File: src/rtl/kim_counter_datapath.sv
// Counter datapath for the counter control block: run/done driven count, a 2-entry
// report FIFO of completed runs, and run/pause/overflow status.
module kim_counter_datapath #(
  parameter int unsigned CNT_DATA_WIDTH = 7,
  parameter int unsigned RUNS_WIDTH     = 8
) (
  input  logic                      clk,
  input  logic                      rst_n,
  input  logic                      run_i,
  input  logic                      done_i,
  input  logic                      clear_i,
  output logic [CNT_DATA_WIDTH-1:0] c_cnt_o,
  output logic                      busy_o,
  output logic                      paused_o,
  output logic                      rpt_valid_o,
  input  logic                      rpt_ready_i,
  output logic [CNT_DATA_WIDTH-1:0] rpt_cnt_o,
  output logic [RUNS_WIDTH-1:0]     rpt_runs_o,
  output logic                      overflow_o
);

  typedef enum logic [1:0] {StIdle, StCount, StPause} state_e;

  state_e                    state_q;
  logic [CNT_DATA_WIDTH-1:0] cnt_q;
  logic [RUNS_WIDTH-1:0]     runs_q;
  logic [RUNS_WIDTH-1:0]     runs_inc;
  logic                      done_q;
  logic                      push;
  logic                      pop;

  logic [CNT_DATA_WIDTH-1:0] head_cnt_q, tail_cnt_q;
  logic [RUNS_WIDTH-1:0]     head_runs_q, tail_runs_q;
  logic [1:0]                fill_q;
  logic                      ovf_q;

  assign runs_inc = runs_q + RUNS_WIDTH'(1);
  // A report is captured only on the rising edge of done; clear suppresses it.
  assign push     = done_i & ~done_q & ~clear_i;
  assign pop      = rpt_valid_o & rpt_ready_i & ~clear_i;

  // Control FSM, counter, run counter and done-edge register.
  always_ff @(posedge clk or negedge rst_n) begin
    if (!rst_n) begin
      state_q <= StIdle;
      cnt_q   <= '0;
      runs_q  <= '0;
      done_q  <= 1'b0;
    end else begin
      done_q <= done_i;
      if (clear_i) begin
        state_q <= StIdle;
        cnt_q   <= '0;
        runs_q  <= '0;
      end else if (done_i) begin
        state_q <= StIdle;
        cnt_q   <= '0;
        if (!done_q) runs_q <= runs_inc;
      end else if (run_i) begin
        state_q <= StCount;
        cnt_q   <= cnt_q + CNT_DATA_WIDTH'(1);
      end else if (state_q == StCount) begin
        state_q <= StPause;
      end
    end
  end

  // Two-entry report FIFO; the head registers hold their value after the last pop.
  always_ff @(posedge clk or negedge rst_n) begin
    if (!rst_n) begin
      head_cnt_q  <= '0;
      head_runs_q <= '0;
      tail_cnt_q  <= '0;
      tail_runs_q <= '0;
      fill_q      <= 2'd0;
      ovf_q       <= 1'b0;
    end else if (clear_i) begin
      head_cnt_q  <= '0;
      head_runs_q <= '0;
      tail_cnt_q  <= '0;
      tail_runs_q <= '0;
      fill_q      <= 2'd0;
      ovf_q       <= 1'b0;
    end else begin
      unique case ({push, pop})
        2'b11: begin
          if (fill_q == 2'd1) begin
            head_cnt_q  <= cnt_q;
            head_runs_q <= runs_inc;
          end else begin
            head_cnt_q  <= tail_cnt_q;
            head_runs_q <= tail_runs_q;
            tail_cnt_q  <= cnt_q;
            tail_runs_q <= runs_inc;
          end
        end
        2'b10: begin
          if (fill_q == 2'd0) begin
            head_cnt_q  <= cnt_q;
            head_runs_q <= runs_inc;
            fill_q      <= 2'd1;
          end else if (fill_q == 2'd1) begin
            tail_cnt_q  <= cnt_q;
            tail_runs_q <= runs_inc;
            fill_q      <= 2'd2;
          end else begin
            ovf_q <= 1'b1;
          end
        end
        2'b01: begin
          if (fill_q == 2'd2) begin
            head_cnt_q  <= tail_cnt_q;
            head_runs_q <= tail_runs_q;
          end
          fill_q <= fill_q - 2'd1;
        end
        default: ;
      endcase
    end
  end

  assign c_cnt_o     = cnt_q;
  assign busy_o      = (state_q != StIdle);
  assign paused_o    = (state_q == StPause);
  assign rpt_valid_o = (fill_q != 2'd0);
  assign rpt_cnt_o   = head_cnt_q;
  assign rpt_runs_o  = head_runs_q;
  assign overflow_o  = ovf_q;

endmodule

File: config.mk
export PLATFORM = ihp-sg13g2
export DESIGN_NAME = kim_counter_datapath
export DESIGN_NICKNAME = d
export VERILOG_FILES = /design/src/rtl/kim_counter_datapath.sv
export SDC_FILE = /design/constraint.sdc
export NUM_CORES = 1
export LEC_CHECK = 0
export BUFFER_PORTS_ARGS = -buffer_cell sg13g2_buf_1
export CAP_MARGIN = 15
export CORE_UTILIZATION = 55
export CTS_BUF_LIST = sg13g2_buf_16
export CTS_CLUSTER_SIZE = 7
export DETAILED_ROUTE_END_ITERATION = 8
export GPL_ROUTABILITY_DRIVEN = 0
export PLACE_DENSITY = 0.78
export SETUP_SLACK_MARGIN = 0.3
export SLEW_MARGIN = 40
export SYNTH_ARGS = -nofsm -noshare
export SYNTH_HDL_FRONTEND = slang
export SYNTH_SLANG_ARGS = --single-unit
File: constraint.sdc
create_clock -name clk -period 1.5 [get_ports clk]
set_input_delay 0.225 -clock clk [delete_from_list [all_inputs] [get_ports clk]]
set_output_delay 0.225 -clock clk [all_outputs]
set_load 0.02 [all_outputs]
==> Yosys cells after proc, flatten, opt, wreduce, memory -nomap -nowiden <==
Cells that the tools add are included.
{ "op_classes": {"add_sub_neg": 3, "n_eq_ne": 15, "n_mux": 36, "bitwise": 6, "reduce_logical": 15} }
{ "op_table": {"columns": ["cell", "count"], "rows": [
  ["2-to-1 mux 8 bit", 10],
  ["2-to-1 mux 7 bit", 10],
  ["one-hot mux 8 bit (3 select lines)", 1],
  ["one-hot mux 7 bit (3 select lines)", 1],
  ["one-hot mux 8 bit (2 select lines)", 1],
  ["2-to-1 mux 2 bit", 7],
  ["one-hot mux 7 bit (2 select lines)", 1],
  ["inequality test 3 bit, second input constant", 4],
  ["AND reduction 3 bit", 3],
  ["nonzero test 3 bit", 3],
  ["adder 8 x 1 -> 8 bit, second input constant", 1],
  ["equality test 2 bit, second input constant", 4],
  ["nonzero test 2 bit", 4],
  ["nonzero test 4 bit", 2],
  ["adder 7 x 1 -> 7 bit, second input constant", 1],
  ["equality test 2 x 1 -> 1 bit, second input constant", 3],
  ["inequality test 2 bit, second input constant", 3],
  ["bitwise AND 1 bit", 4],
  ["2-to-1 mux 1 bit", 4],
  ["inequality test 4 bit, second input constant", 1],
  ["one-hot mux 2 bit (2 select lines)", 1],
  ["AND reduction 2 bit", 2],
  ["zero test 2 bit", 1],
  ["inverter 1 bit", 2],
  ["subtractor 2 x 1 -> 2 bit, second input constant", 1]
]} }
{ "word_totals": {"register_bits": 51, "inputBits": 6, "output_inout_bits": 26, "word_cells": 85} }

==> Logic depth before layout (Yosys ltp) <==
{ "logic_depth": {"depth_word": 6, "mapped_depth": 8, "ltp_nobuf": 5} }

==> Worst setup path before layout <==
No wires, ideal clock.
{ "synth_timing": {"path_type": "input port to flip-flop", "startpoint": "input port done_i", "endpoint": "register head_cnt_q[3], in the netlist rpt_cnt_o[3]", "setup_time_ns": 0.119, "t_arrival_ns": 1.043, "t_required_ns": 1.381, "slack_ns": 0.338, "cell_stages": 7, "n_path_buf": 2, "cell_sequence": "nand2b_1 buf_1 nor2_1 a22oi_1 buf_1 mux2_1 a21o_1"} }
{ "synth_between": {"elab_chain_cells": 5, "word_cells_on_any_way": 11, "cone_classes": "eq/ne (5); mux (2); bitwise (2); reduce/logical (2)"} }
{ "synth_rtl": {"columns": ["element", "line", "source"], "rows": [
  ["from (decl)", "10", "input logic done_i,"],
  ["bitwise AND 1 bit (*) (2 in a row)", "39", "assign push = done_i & ~done_q & ~clear_i;"],
  ["equality test 2 x 1 -> 1 bit / equality test 2 bit (equally long branches)", "85", "unique case ({push, pop})"],
  ["inequality test 3 bit (no line) (tied with other cells)", null, null],
  ["AND reduction 3 bit (no line) / 2-to-1 mux 7 bit (equally long branches)", null, null],
  ["to (signal assigned)", "88", "head_cnt_q <= cnt_q;"],
  ["to (signal assigned)", "91", "head_cnt_q <= tail_cnt_q;"],
  ["to (signal assigned)", "99", "head_cnt_q <= cnt_q;"],
  ["to (decl)", "32", "logic [CNT_DATA_WIDTH-1:0] head_cnt_q, tail_cnt_q;"]
]} }
Mark *: on every way between the ends. The rest lies on a longest branch, timed or not.
A chain may end at the register's enable or synchronous reset.

==> Worst setup path after layout <==
{ "layout_timing": {"startpoint": "register runs_q[2]", "endpoint": "register head_runs_q[6], in the netlist rpt_runs_o[6]"} }
{ "layout_between": {"elab_chain_cells": 4, "word_cells_on_any_way": 5, "cone_classes": "add/sub (1); mux (4)"} }
{ "layout_rtl": {"columns": ["element", "line", "source"], "rows": [
  ["from (decl)", "26", "logic [RUNS_WIDTH-1:0] runs_q;"],
  ["from (signal assigned)", "58", "if (!done_q) runs_q <= runs_inc;"],
  ["adder 8 x 1 -> 8 bit (*)", "37", "assign runs_inc = runs_q + RUNS_WIDTH'(1);"],
  ["2-to-1 mux 8 bit, on equally long branches", "98, 87", null],
  ["one-hot mux 8 bit (3 select lines) (*)", "85", null],
  ["2-to-1 mux 8 bit (*)", "77", "end else if (clear_i) begin"],
  ["to (signal assigned)", "89", "head_runs_q <= runs_inc;"],
  ["to (signal assigned)", "92", "head_runs_q <= tail_runs_q;"],
  ["to (signal assigned)", "100", "head_runs_q <= runs_inc;"],
  ["to (decl)", "33", "logic [RUNS_WIDTH-1:0] head_runs_q, tail_runs_q;"]
]} }
Mark *: on every way between the ends. The rest lies on a longest branch, timed or not. The select of a mux whose other input is x is not followed.

==> flow_summary.ini <==
[setup_path]
path_max_fanout = 4
rrSetupSlack_ps = 320
reg2reg_to = rpt_runs_o[6]$_DFFE_PN0P_
crit_arrival_ps = 1200
crit_type = reg -> reg
required_ps = 1520
endpoint_kind = register
r2r-start = runs_q[2]$_DFFE_PN0P_
reg2regPathDepth = 6
cp-start-kind = register

[route]
vias = 2234
wl_per_cell_um = 23.9
routed_wl_mm = 8.64
drc = 0
drt_pre_antenna_iters = 4
via_per_inst = 6.19
drtAntennaViolNets = 0
drt-initial-drc-count = 169

[placement]
dpl.hpwl_mm = 6.29
io_buffer_count = 31

[clocking]
clock_sinks = 51
cts-htree-levels = 3
cts.clk_slew.worst_paths_ps = 20
clk-insertion-delay-late_ps = 160
cts_made_buffers = 9
cts_buffer_depth = 2
cts_tree = built
cts-root-buf = buf_16

[die]
die_w_um = 129
ios = 32
initial_core_util = 0.573
rows = 24
core_um2 = 8450
tapCellCount = 0
fp.dieArea_um2 = 16600
fp.dieH_um = 129

[synth]
synth-xor-area-share = 0.0660
yosysSeqAreaShare = 0.516
synth-seq-cells = 51
synth.distinct_cells = 30
synth_comb_area_leader = simple AND/OR/NAND/NOR gates
netlist_instances = 283
avgSynthCellArea_um2 = 17.1
yosys.area.top_type = dfrbpq_1
synthesis.area_um2 = 4840
yosysTopAreaCellShare = 0.516
synthMuxAreaShare = 0.0495
synth-simple-area-share = 0.211
syn_nets = 289
yosys_warnings = 1
synth_compound_area_frac = 0.102
synthTopCellsByArea = dfrbpq_1 (52%), nor2_1 (6.4%), nand2_1 (4.3%), mux2_1 (4.1%), xnor2_1 (3.3%)

[timing]
fanout_violations = 0
fin_skew_ps = 2.52
rsz0062_at_grt = true
slew-limit-headroom = 0.902
min_period_ps = 1180
fin_tns_setup_ps = 0
hold_viol = 0
max_clock_freq_ghz = 0.849
setup_violations = 0
fin_crit_sh = 0.785
drv_slew = 0
worst_pin_slew_ps = 245

[cells_and_area]
fin_nets = 364
antenna_cells = 0
drive_above_1_share = 0.125
syn2layout_area_growth_pct = 19.5
post-route-util = 0.684

[worst_hold_path]
min_path_cells = 1
min_from = done_i
holdPathEnd = done_q$_DFF_PN0_
hold_path.class = in -> reg

[power_and_ir_drop]
p_leak_nw = 204
pwr_density_cell_nw_per_um2 = 579
irDropWorstVdd_mv = 4.89
total_power_mw = 3.35

[global_route]
antenna_found_initial = 0
grt_pass1_vias = 2322
overflow = 0
grt_usage = 0.0743
grt_pass1_wl_mm = 13.8
grt_max_degree = 9

[flow_run]
max_cap_violations = 0

[run_status]
status = finished clean
==> Yosys cell counts, drive strengths merged <==
master	count
o21ai	16
nor2b	5
nor2	44
nor3	17
a221oi	8
and2	10
and3	1
nand2b	2
a21oi	12
nand3b	1
buf	16
or2	3
nand3	7
a21o	9
xor2	11
dfrbpq	51
a22oi	1
nand4	2
inv	12
mux2	13
xnor2	11
nor4	2
nand2	29
==> cell families (layout without fill, tap and decap cells) <==
family / after synthesis / count (layout)
AND/OR/NAND/NOR: 123 / 123
flip-flops: 51 / 51
AO/OA/AOI/OAI: 46 / 46
multiplexers: 13 / 13
XOR/XNOR: 22 / 22
buffers and inverters: 28 / 106
==> layout by cell type, fill, tap and decap left out, drive strengths merged, types with 8 or more instances in the layout <==
cell type and n:
buf 89, dfrbpq 51, nor2 44, nand2 29
inv 17, nor3 17, o21ai 16, mux2 13
a21oi 12, xor2 11, xnor2 11, and2 10
a21o 9, a221oi 8
==> how the worst max path moves through the flow <==
stage / slack [ps] / startpoint / to
floorplan: 340 / done_i / rpt_cnt_o[3]$_DFFE_PN0P_
global placement: 150 / done_i / rpt_runs_o[7]$_DFFE_PN0P_
detailed placement: 120 / done_i / rpt_runs_o[3]$_DFFE_PN0P_
CTS: 300 / runs_q[1]$_DFFE_PN0P_ / rpt_runs_o[7]$_DFFE_PN0P_
global route: 200 / runs_q[0]$_DFFE_PN0P_ / rpt_runs_o[6]$_DFFE_PN0P_
finish: 320 / runs_q[2]$_DFFE_PN0P_ / rpt_runs_o[6]$_DFFE_PN0P_
==> layer usage <==
metal   global-route usage  wire [um]  up-vias
Metal1                   -          -     1145
Metal2               0.188       4680     1033
Metal3               0.117       3710       56
Metal4                   0        246        0
Metal5                   0          0        -
==> per-stage QoR <==
step	setup WS [ps]	std cells	hold WS (ps)	instance area [um^2]
floorplan	338	283	257	4840
global placement	151	328	275	5100
detailed placement	124	328	276	5100
CTS	296	347	179	5590
global route	204	361	185	5780
finish	322	361	199	5780
==> report_power, final <==
group	switching (mW)	internal, mW
registers	0.0119	1.87
clock network	0.403	0.882
logic	0.109	0.0708
total	0.524	2.83
==> sequential cells by signal, indices dropped and copies added, names as in the netlist <==
name,flops
rpt_cnt_o,7
overflow_o,1
runs_q,8
tail_runs_q,8
fill_q,2
done_q,1
rpt_runs_o,8
tail_cnt_q,7
state_q,2
c_cnt_o,7
==> area by class of cell <==
class | count | area, um^2
sequential | 51 | 2510
inverter | 12 | 67.1
timing repair buffer | 80 | 650
multi-input combinational | 204 | 2120
clock buffer | 9 | 408
fill | 389 | 2670
clock inverter | 5 | 27.2
==> timing repair <==
| item | 4_1_cts | 5_1_grt |
|---|---|---|
| gates resized for setup | 5 | 23 |
| gates cloned | 0 | 0 |
| setup buffers | 5 | 14 |
| pin swaps | 3 | 11 |
| hold buffers | 0 | 0 |
| setup endpoints to repair | 22 | 25 |
==> critical path, stage by stage (launching register included) <==
cell,delay (ps)
dfrbpq_2,200
nand3_1,120
buf_2,120
nor3_2,120
xor2_1,210
a221oi_1,140
a221oi_1,140
Note: power is estimated with default switching activity, not from simulation.
